[src/rtl/mul_booth_seq_if.sv]
// Operand/result bundle for the sequential radix-4 Booth multiplier.
//
// Handshake: the requester drives start high together with x, y and
// is_signed. The request is taken on a rising clock edge where busy is
// low. While busy is high, start and the operands are ignored. When busy
// is low again, done pulses high for exactly one cycle and rslt becomes
// valid. rslt then stays stable until the next request is taken.
interface mul_booth_seq_if #(
    parameter int WIDTH = 32
);
    logic                   start;
    logic                   is_signed;
    logic [WIDTH-1:0]       x;
    logic [WIDTH-1:0]       y;
    logic                   busy;
    logic                   done;
    logic [2*WIDTH-1:0]     rslt;

    modport master (
        output start, is_signed, x, y,
        input  busy, done, rslt
    );

    modport slave (
        input  start, is_signed, x, y,
        output busy, done, rslt
    );
endinterface

[src/rtl/mul_booth_seq.sv]
// Iterative radix-4 Booth multiplier. It retires one Booth digit (two
// multiplier bits) per clock. Both operands are extended by two bits at
// load, which makes signed and unsigned products exact. The cost is one
// extra digit: N = WIDTH/2 + 1 digits, with a fixed latency of N + 1 cycles.
module mul_booth_seq #(
    parameter int WIDTH = 32,
    parameter int CNT_W = $clog2(WIDTH/2+2)
) (
    input  logic            clk,
    input  logic            clr,
    mul_booth_seq_if.slave  bus,
    output logic [1:0]      dbg_state_o
);
    localparam int EW = WIDTH + 2;      // extended operand width
    localparam int PW = WIDTH + 3;      // partial product, holds +/-2X
    localparam int AW = 2*EW + 1;       // {upper, multiplier, booth bit}
    localparam logic [CNT_W-1:0] N_DIG = CNT_W'(WIDTH/2 + 1);

    typedef enum logic [1:0] {
        S_IDLE = 2'd0,
        S_CALC = 2'd1,
        S_DONE = 2'd2
    } state_e;

    state_e                 state_q;
    logic [CNT_W-1:0]       cnt_q;
    logic [AW-1:0]          acc_q;
    logic [EW-1:0]          xe_q;
    logic                   busy_q;
    logic                   done_q;
    logic [2*WIDTH-1:0]     rslt_q;

    logic [EW-1:0]          xe_load_d;
    logic [AW-1:0]          acc_load_d;
    logic [EW-1:0]          upper;
    logic [PW-1:0]          px;
    logic [PW-1:0]          p2x;
    logic [PW-1:0]          pp;
    logic [EW+1:0]          sum_d;
    logic [AW-1:0]          acc_step_d;

    // Operand extension and the initial accumulator: upper half clear, the
    // multiplier in the middle, and the appended Booth bit y[-1] = 0.
    always_comb begin
        xe_load_d  = bus.is_signed ? {{2{bus.x[WIDTH-1]}}, bus.x} : {2'b00, bus.x};
        acc_load_d = {{EW{1'b0}},
                      (bus.is_signed ? {{2{bus.y[WIDTH-1]}}, bus.y} : {2'b00, bus.y}),
                      1'b0};
    end

    // Recode the low 3-bit window into a digit and fold it into the upper
    // half. The sum is two bits wider than the upper half, so dropping the
    // two bits that shift out keeps the value exact (arithmetic shift by 2).
    always_comb begin
        upper = acc_q[AW-1:EW+1];
        px    = {xe_q[EW-1], xe_q};
        p2x   = {xe_q, 1'b0};
        pp    = '0;
        case (acc_q[2:0])
            3'b001, 3'b010: pp = px;
            3'b011:         pp = p2x;
            3'b100:         pp = -p2x;
            3'b101, 3'b110: pp = -px;
            default:        pp = '0;
        endcase
        sum_d      = {{2{upper[EW-1]}}, upper} + {pp[PW-1], pp};
        acc_step_d = {sum_d, acc_q[EW:2]};
    end

    // Control FSM with registered busy/done/rslt outputs.
    always_ff @(posedge clk or negedge clr) begin
        if (!clr) begin
            state_q <= S_IDLE;
            cnt_q   <= '0;
            acc_q   <= '0;
            xe_q    <= '0;
            busy_q  <= 1'b0;
            done_q  <= 1'b0;
            rslt_q  <= '0;
        end else begin
            done_q <= 1'b0;
            case (state_q)
                S_IDLE: begin
                    if (bus.start) begin
                        xe_q    <= xe_load_d;
                        acc_q   <= acc_load_d;
                        cnt_q   <= N_DIG;
                        busy_q  <= 1'b1;
                        state_q <= S_CALC;
                    end
                end
                S_CALC: begin
                    acc_q <= acc_step_d;
                    cnt_q <= cnt_q - CNT_W'(1);
                    if (cnt_q == CNT_W'(1)) begin
                        busy_q  <= 1'b0;
                        state_q <= S_DONE;
                    end
                end
                S_DONE: begin
                    done_q <= 1'b1;
                    rslt_q <= acc_q[2*WIDTH:1];
                    if (bus.start) begin
                        xe_q    <= xe_load_d;
                        acc_q   <= acc_load_d;
                        cnt_q   <= N_DIG;
                        busy_q  <= 1'b1;
                        state_q <= S_CALC;
                    end else begin
                        state_q <= S_IDLE;
                    end
                end
                default: begin
                    busy_q  <= 1'b0;
                    state_q <= S_IDLE;
                end
            endcase
        end
    end

    assign bus.busy    = busy_q;
    assign bus.done    = done_q;
    assign bus.rslt    = rslt_q;
    assign dbg_state_o = state_q;

endmodule

[src/flat_wrapper.sv]
// flat-port wrapper written by rule: the top's interface ports become plain ports
module mul_booth_seq_flat 
#(
    parameter int WIDTH = 32,
    parameter int CNT_W = $clog2(WIDTH/2+2)
)
  (clk, clr, dbg_state_o, bus_start, bus_is_signed, bus_x, bus_y, bus_busy, bus_done, bus_rslt);
  mul_booth_seq_if #(.WIDTH(WIDTH)) bus_i ();
  input  logic clk;
  input  logic clr;
  output logic [1:0] dbg_state_o;
  input wire logic [$bits(bus_i.start)-1:0] bus_start;
  input wire logic [$bits(bus_i.is_signed)-1:0] bus_is_signed;
  input wire logic [$bits(bus_i.x)-1:0] bus_x;
  input wire logic [$bits(bus_i.y)-1:0] bus_y;
  output wire logic [$bits(bus_i.busy)-1:0] bus_busy;
  output wire logic [$bits(bus_i.done)-1:0] bus_done;
  output wire logic [$bits(bus_i.rslt)-1:0] bus_rslt;
  assign bus_i.start = bus_start;
  assign bus_i.is_signed = bus_is_signed;
  assign bus_i.x = bus_x;
  assign bus_i.y = bus_y;
  assign bus_busy = bus_i.busy;
  assign bus_done = bus_i.done;
  assign bus_rslt = bus_i.rslt;
  mul_booth_seq #(.WIDTH(WIDTH), .CNT_W(CNT_W)) u_core (.clk(clk), .clr(clr), .bus(bus_i), .dbg_state_o(dbg_state_o));
endmodule
[config.mk]
export PLATFORM = asap7
export DESIGN_NAME = mul_booth_seq_flat
export DESIGN_NICKNAME = d
export VERILOG_FILES = /design/src/rtl/mul_booth_seq_if.sv /design/src/rtl/mul_booth_seq.sv /design/src/flat_wrapper.sv
export SDC_FILE = /design/constraint.sdc
export NUM_CORES = 1
export LEC_CHECK = 0
export BUFFER_PORTS_ARGS = -buffer_cell BUFx2_ASAP7_75t_R
export CORE_MARGIN = 1
export CORE_UTILIZATION = 65
export CORNER = WC
export DETAILED_ROUTE_END_ITERATION = 8
export PLACE_DENSITY = 0.86
export SLEW_MARGIN = 5
export SYNTH_ARGS = -nofsm -noshare
export SYNTH_HDL_FRONTEND = slang
export SYNTH_SLANG_ARGS = --single-unit
[constraint.sdc]
# times in ps, capacitances in fF
create_clock -name clk -period 2060 [get_ports clk]
set_clock_uncertainty 20 [all_clocks]
set_input_delay 103 -clock clk [delete_from_list [all_inputs] [get_ports clk]]
set_output_delay 103 -clock clk [all_outputs]
set_load 5 [all_outputs]
==> results of run 1 <==
-- how the worst min path moves through the flow --
stage | startpoint | slack [ps] | end
6_report | bus_x[11] | 6 | u_core.xe_q[11]
5_1_grt | bus_y[23] | -2 | u_core.acc_q[24]
4_1_cts | bus_x[5] | 0.1 | u_core.xe_q[5]
3_5_place_dp | u_core.bus.rslt[49] | 67 | u_core.bus.rslt[49]
3_3_place_gp | u_core.bus.rslt[49] | 64 | u_core.bus.rslt[49]
2_1_floorplan | clr | 55 | u_core.acc_q[0]
-- final cells by class --
type	instances	area, µm²	share of cell area
tie	174	7.61	0.0368
sequential	174	66.0	0.319
tap	124	3.62	0.0175
inverter	155	6.84	0.0331
clock buffer	22	3.97	0.0192
timing repair buffer	186	13.7	0.0665
clock inverter	10	1.76	0.00854
multi-input combinational	921	103	0.499
-- Yosys cell counts (2+ instances only) --
master,n
DFFASRHQNx1,174
INVx1,155
OA21x2,114
AO21x1,100
BUFx2,94
OR3x1,80
XNOR2x2,75
AND3x1,65
AO32x1,50
NAND2x1,49
OR2x2,47
AND2x2,36
MAJx2,34
NOR2x1,33
AND4x1,30
OAI22x1,27
OR4x1,27
AOI21x1,19
OA211x2,19
OAI21x1,15
AOI211x1,12
AND5x1,11
AOI221x1,10
OA31x2,10
BUFx3,9
AO221x1,8
XOR2x2,8
NAND3x1,7
NOR3x1,5
OA22x2,5
XNOR2x1,5
OR5x1,4
AO31x2,3
BUFx6f,3
OA221x2,3
OA222x2,3
AND4x2,2
AND5x2,2
-- cells by family after synthesis --
| kind of cell | count (synthesis) |
|---|---|
| xor+xnor | 88 |
| buf+inv | 262 |
| flops | 174 |
| compound gates | 400 |
| simple gates | 398 |
| fa+ha+maj | 35 |
| other cells | 1 |
-- repair_timing --
action                                  CTS  global route
endpoints found under the hold margin   102            12
endpoints found under the setup margin    0             0
hold buffers                             26            12
-- metal layers --
metal  global-route usage  vias up  wire [µm]
M1                      -     5171          -
M2                  0.325     7668       1350
M3                  0.250     1265       1850
M4                 0.0393      126        579
M5                 0.0324        3        120
M6                      0        0          6
M7                      0        -          0
-- flip-flops by register name, summed over array words and instances (netlist names) --
register,flops
u_core.bus.done,1
u_core.cnt_q,5
u_core.bus.rslt,64
u_core.xe_q,33
u_core.acc_q,68
u_core.dbg_state_o,2
u_core.bus.busy,1
-- per-stage QoR --
| step | hold slack (ps) | area [µm²] | worst slack, ps |
|---|---|---|---|
| 5_1_grt | -1.96 | 207 | 994 |
| 3_5_place_dp | 67.0 | 198 | 1029 |
| 2_1_floorplan | 54.8 | 192 | 1218 |
| 4_1_cts | 0.116 | 206 | 1019 |
| 6_report | 5.86 | 207 | 1006 |
| 3_3_place_gp | 63.8 | 198 | 1043 |
-- worst max-delay path, delay by kind of cell, from the launching register on --
kind / cells / cell delay (ps)
xor gates and xnor gates: 2 / 112
buffers and inverters: 1 / 119
DFF: 1 / 165
and+or+nand+nor: 7 / 449
AOI/OAI and AO/OA: 3 / 132
==> impl_results.md, run 1 <==
- Layout cell share with drive strength beyond 1: 0.355
- Sequential-to-total area share from yosys stat: 0.358
- Ports: roughly 140
- Compound-Gate Fraction of Synth Area: 0.254
- TNS Setup: 0 ps
- Worst Tran Pin Value: 246 ps
- Avg WL per Cell: roughly 2.2 µm
- Final Hold Vio Count: 0
- Syn Inst Count: about 1400
- Gr usage total: 0.131
- Core ar.: around 280 µm²
- Setup violations, final: 0
- Clk root buf: BUFx4
- Main combinational cell family by area after synthesis: compound AO/OA/AOI/OAI gates
- RSZ-0062 raised after global routing: no
- Synthesized flop and latch total: around 170
- Clk Latency, worst-skew pair: between 100 and 150 ps
- Post-synth top area share: 0.358
- Worst rel slew slack: 0.230
- Worst path slowest cell: DFFASRHQNx1
- R2R Setup Slk: ~1000 ps
- R2r worst-path depth: 13
- IO buf count: about 140
- DP Cell Count: around 1700
- N_diodes: 0
- Xor/xnor cell area share of the yosys netlist: 0.0771
- Pins Over Slew Limit: 0
- Critical Path, Cell by Cell: BUFx2 > AND2x2 > AND2x2 > AND5x1 > OR4x1 > AOI21x1 > XNOR2x2 > OR4x1 > OR2x2 > OR4x1 > OA211x2 > XNOR2x1 > OAI22x1
- Startpoint types: flip-flop
- Longest Clk Path Bufs: 2
- Max Freq: 0.948 GHz
- # H-tree levels: 4
- Ranking of synthesized cells by area: DFFASRHQNx1 (36%), XNOR2x2 (6.5%), OA21x2 (6.3%), AO21x1 (4.8%), OR3x1 (3.8%)
- Cell taking the most area after synthesis: DFFASRHQNx1
- Routability-driven placement congestion ratio: around 0.65
- Grt total ovfl: 0
- CTS Buf Count: 17
- Cell variety after synth: between 40 and 50
- Fraction of the mapped netlist area in adder cells: 0.0253
- Fin crit period: approximately 1100 ps
- Filler cells: 1401
- Period utilisation layout: 0.512
- Setup crit end: u_core.acc_q[62]
- Min-Delay Path Class: input pin to flip-flop
- Via count: between 10000 and 15000
- Total Wirelength: roughly 4000 µm
- CTS tree: done
- WP data arrival: 1121 ps
- Mean Syn Cell Area: 0.136 µm²
- First-pass GRT wire length: between 6000 and 7000 µm
- Post-synthesis simple-gate area fraction: 0.203
- FF-to-FF Start: u_core.acc_q[1]
- DP HPWL: just under 3000 µm
- Crit path from: u_core.acc_q[1]
- Clock Sinks: between 150 and 200
- Syn Std Cell Area: roughly 180 µm²
- Most common cell after layout, fill and taps aside: BUFx2
- CP max FO: 29
- Via density: 8.06
- DRT iter0 DRCs: between 500 and 600
- Full die area: approximately 350 µm²
- Clock Pin Slew Worst Setup and Hold Paths: just under 30 ps
- RR Endpoint: u_core.acc_q[62]
- Area grow syn2layout: 12.2%
- Die span in y: around 19 µm
- Final Util: 0.735
- FP Rows: just over 60
- Critical Path Max Stage Delay: about 170 ps
- WHS Path Cells: 3
- CP most frequent cell: OR4x1
- Largest net degree at the start of global routing: 66
- Warnings, synthesis: 1
- Max-cap violations: 0
- Die width: between 15 and 20 µm
- Post-CTS setup buffer count: 0
- Post-synth ARST share: 1.00
- Initial core utilization: 0.655
- Vias in the first global route: roughly 12000
- Commonest cells after routing, fill and taps aside: BUFx2 (183), DFFASRHQNx1 (174), TIEHIx1 (174), INVx1 (153), OA21x2 (114)
- # nets final: 1698
- DRC: 0
- PostCTS Resize Cnt: 0
- Cell Count, Final, Fillers Out: between 1500 and 2000
- Crit. End Element: flip-flop
- Critical path class: flip-flop to flip-flop
- Top FF cell, synth: DFFASRHQNx1
- Outcome: complete, no violations
- Routed Antenna Nets: 0
- Drt first pass iters: 4
- Req. time, crit path: roughly 2100 ps
Power of run 1 is left out: the tool's default activity adds up to more than one toggle a clock period on the data nets, which glitch-free logic cannot reach.
==> run 2: changes to the inputs <==
--- a/config.mk
+++ b/config.mk
@@ -7,10 +7,10 @@
 export LEC_CHECK = 0
 export BUFFER_PORTS_ARGS = -buffer_cell BUFx2_ASAP7_75t_R
 export CORE_MARGIN = 1
-export CORE_UTILIZATION = 65
+export CORE_UTILIZATION = 55
 export CORNER = WC
 export DETAILED_ROUTE_END_ITERATION = 8
-export PLACE_DENSITY = 0.86
+export PLACE_DENSITY = 0.77
 export SLEW_MARGIN = 5
 export SYNTH_ARGS = -nofsm -noshare
 export SYNTH_HDL_FRONTEND = slang
==> constraint.sdc (replaced) <==
# times in ps, capacitances in fF
create_clock -name clk -period 870 [get_ports clk]
set_clock_uncertainty 20 [all_clocks]
set_input_delay 43.5 -clock clk [delete_from_list [all_inputs] [get_ports clk]]
set_output_delay 43.5 -clock clk [all_outputs]
set_load 5 [all_outputs]
==> impl_results.md, run 2 (same netlist as run 1, synthesis figures left out) <==
- Outcome: complete, no violations
- Min-Delay Path Class: input pin to flip-flop
- Critical path class: flip-flop to flip-flop
- WP data arrival: 929 ps (-192 ps)
- Clock Pin Slew Worst Setup and Hold Paths: 28 ps (about the same)
- Largest net degree at the start of global routing: 71 (+7.6%)
- Grt total ovfl: 0 (unchanged)
- Initial core utilization: 0.558 (-0.0973)
- Via count: 15000 (+5.6%)
- Die span in y: 20.3 µm (+7.8%)
- DP HPWL: 3020 µm (+4.4%)
- CTS tree: done
- IO buf count: 135 (unchanged)
- Cell Count, Final, Fillers Out: 1985 (+12%)
- Routability-driven placement congestion ratio: 0.659 (+0.90%)
- Drt first pass iters: 4 (unchanged)
- Core ar.: 330 µm² (+17%)
- Max-cap violations: 0 (unchanged)
- N_diodes: 0 (unchanged)
- Area grow syn2layout: 20.9%
- DRC: 0 (unchanged)
- Via density: 7.57 (-6.1%)
- Vias in the first global route: 13400 (+8.9%)
- Req. time, crit path: 943 ps (-1183 ps)
- Final Hold Vio Count: 0 (unchanged)
- Crit. End Element: flip-flop
- # H-tree levels: 4 (unchanged)
- Ports: 136 (unchanged)
- DRT iter0 DRCs: 459 (-9.1%)
- Worst rel slew slack: 0.134 (-0.0958)
- FP Rows: 67 (+8.1%)
- Fin crit period: 856 ps (-198 ps)
- Avg WL per Cell: 2.09 µm (-5.5%)
- Pins Over Slew Limit: 0 (unchanged)
- DP Cell Count: 1758 (+3.7%)
- Routed Antenna Nets: 0 (unchanged)
- Layout cell share with drive strength beyond 1: 0.428 (+0.0728)
- Clk root buf: BUFx4
- Worst Tran Pin Value: 277 ps (+30.7 ps)
- Final Util: 0.674 (-0.0606)
- Full die area: 412 µm² (+16%)
- Clock Sinks: 174 (unchanged)
- Commonest cells after routing, fill and taps aside: BUFx2 (383), DFFASRHQNx1 (174), TIEHIx1 (174), INVx1 (153), OA21x2 (114)
- Gr usage total: 0.122 (-0.00927)
- CTS Buf Count: 17 (unchanged)
- Setup violations, final: 0 (unchanged)
- First-pass GRT wire length: 6570 µm (+7.0%)
- Largest register FFs: 68 (unchanged)
- Period utilisation layout: 0.984 (+0.472)
- CP max FO: 17 (-41%)
- Largest Register: u_core.acc_q
- RSZ-0062 raised after global routing: yes
- Most common cell after layout, fill and taps aside: BUFx2
- Startpoint types: flip-flop
- # nets final: 1908 (+12%)
- Longest Clk Path Bufs: 2 (unchanged)
- Max Freq: 1.17 GHz (+23%)
- Clk Latency, worst-skew pair: 129 ps (-3 ps)
- Total Wirelength: 4160 µm (+6.3%)
- Die width: 20.3 µm (+7.8%)
## run 2: area by class of cell
cell class,instances,area (µm²)
multi-input cells,921,103
well taps,134,3.91
clock buffers,20,3.72
flip-flops and latches,174,66.0
inverters,155,6.84
repair buffers,396,29.7
fillers,1667,108
clock inverters,11,1.82
tie cells,174,7.61
## run 2: worst paths after layout
kind                            slack, ps                start                   to  cells after the start
worst max-delay path                   14      u_core.acc_q[1]     u_core.acc_q[63]                     13
worst min-delay path                    5            bus_y[31]     u_core.acc_q[34]                      5
worst max register to register         14      u_core.acc_q[1]     u_core.acc_q[63]                     13
worst min register to register         66  u_core.bus.rslt[49]  u_core.bus.rslt[49]                      1
max in group asynchronous             726                  clr     u_core.acc_q[23]                      5
min in group asynchronous               9                  clr       u_core.xe_q[0]                      5
## run 2: repair_timing
action                                  CTS  global route
hold buffers                            188             7
endpoints found under the hold margin   137             7
setup buffers                             0             1
endpoints found under the setup margin    0             2
## run 2: critical path, cell delays in order (launching register included)
cell and delay (ps):
DFFASRHQNx1 122, BUFx6f 57, NAND2x1 51, OR5x1 80, OA211x2 67, AND3x1 36, OR4x1 69, AO211x2 42
OR2x2 42, OA31x2 44, OR4x1 59, AND4x2 38, OR4x1 68, NAND3x1 23
## run 2: stage by stage
stage,setup WS (ps),area (µm²),hold WS (ps),TNS (ps)
floorplan,28.3,192,-4.75,0
global placement,34.5,203,50.4,0
detailed placement,29.1,203,50.3,0
CTS,21.5,222,0.0279,0
global route,-0.654,223,0.724,-0.654
finish,13.8,223,5.31,0
## run 2: per-layer routing
metal	global-route usage	vias up	wire (µm)
M3	0.248	1131	2020
M1	-	5591	-
M5	0.0248	2	118
M2	0.298	8165	1540
M4	0.0238	141	474
M7	0	-	0
M6	0	0	0
Power of run 2 is left out for the same reason.
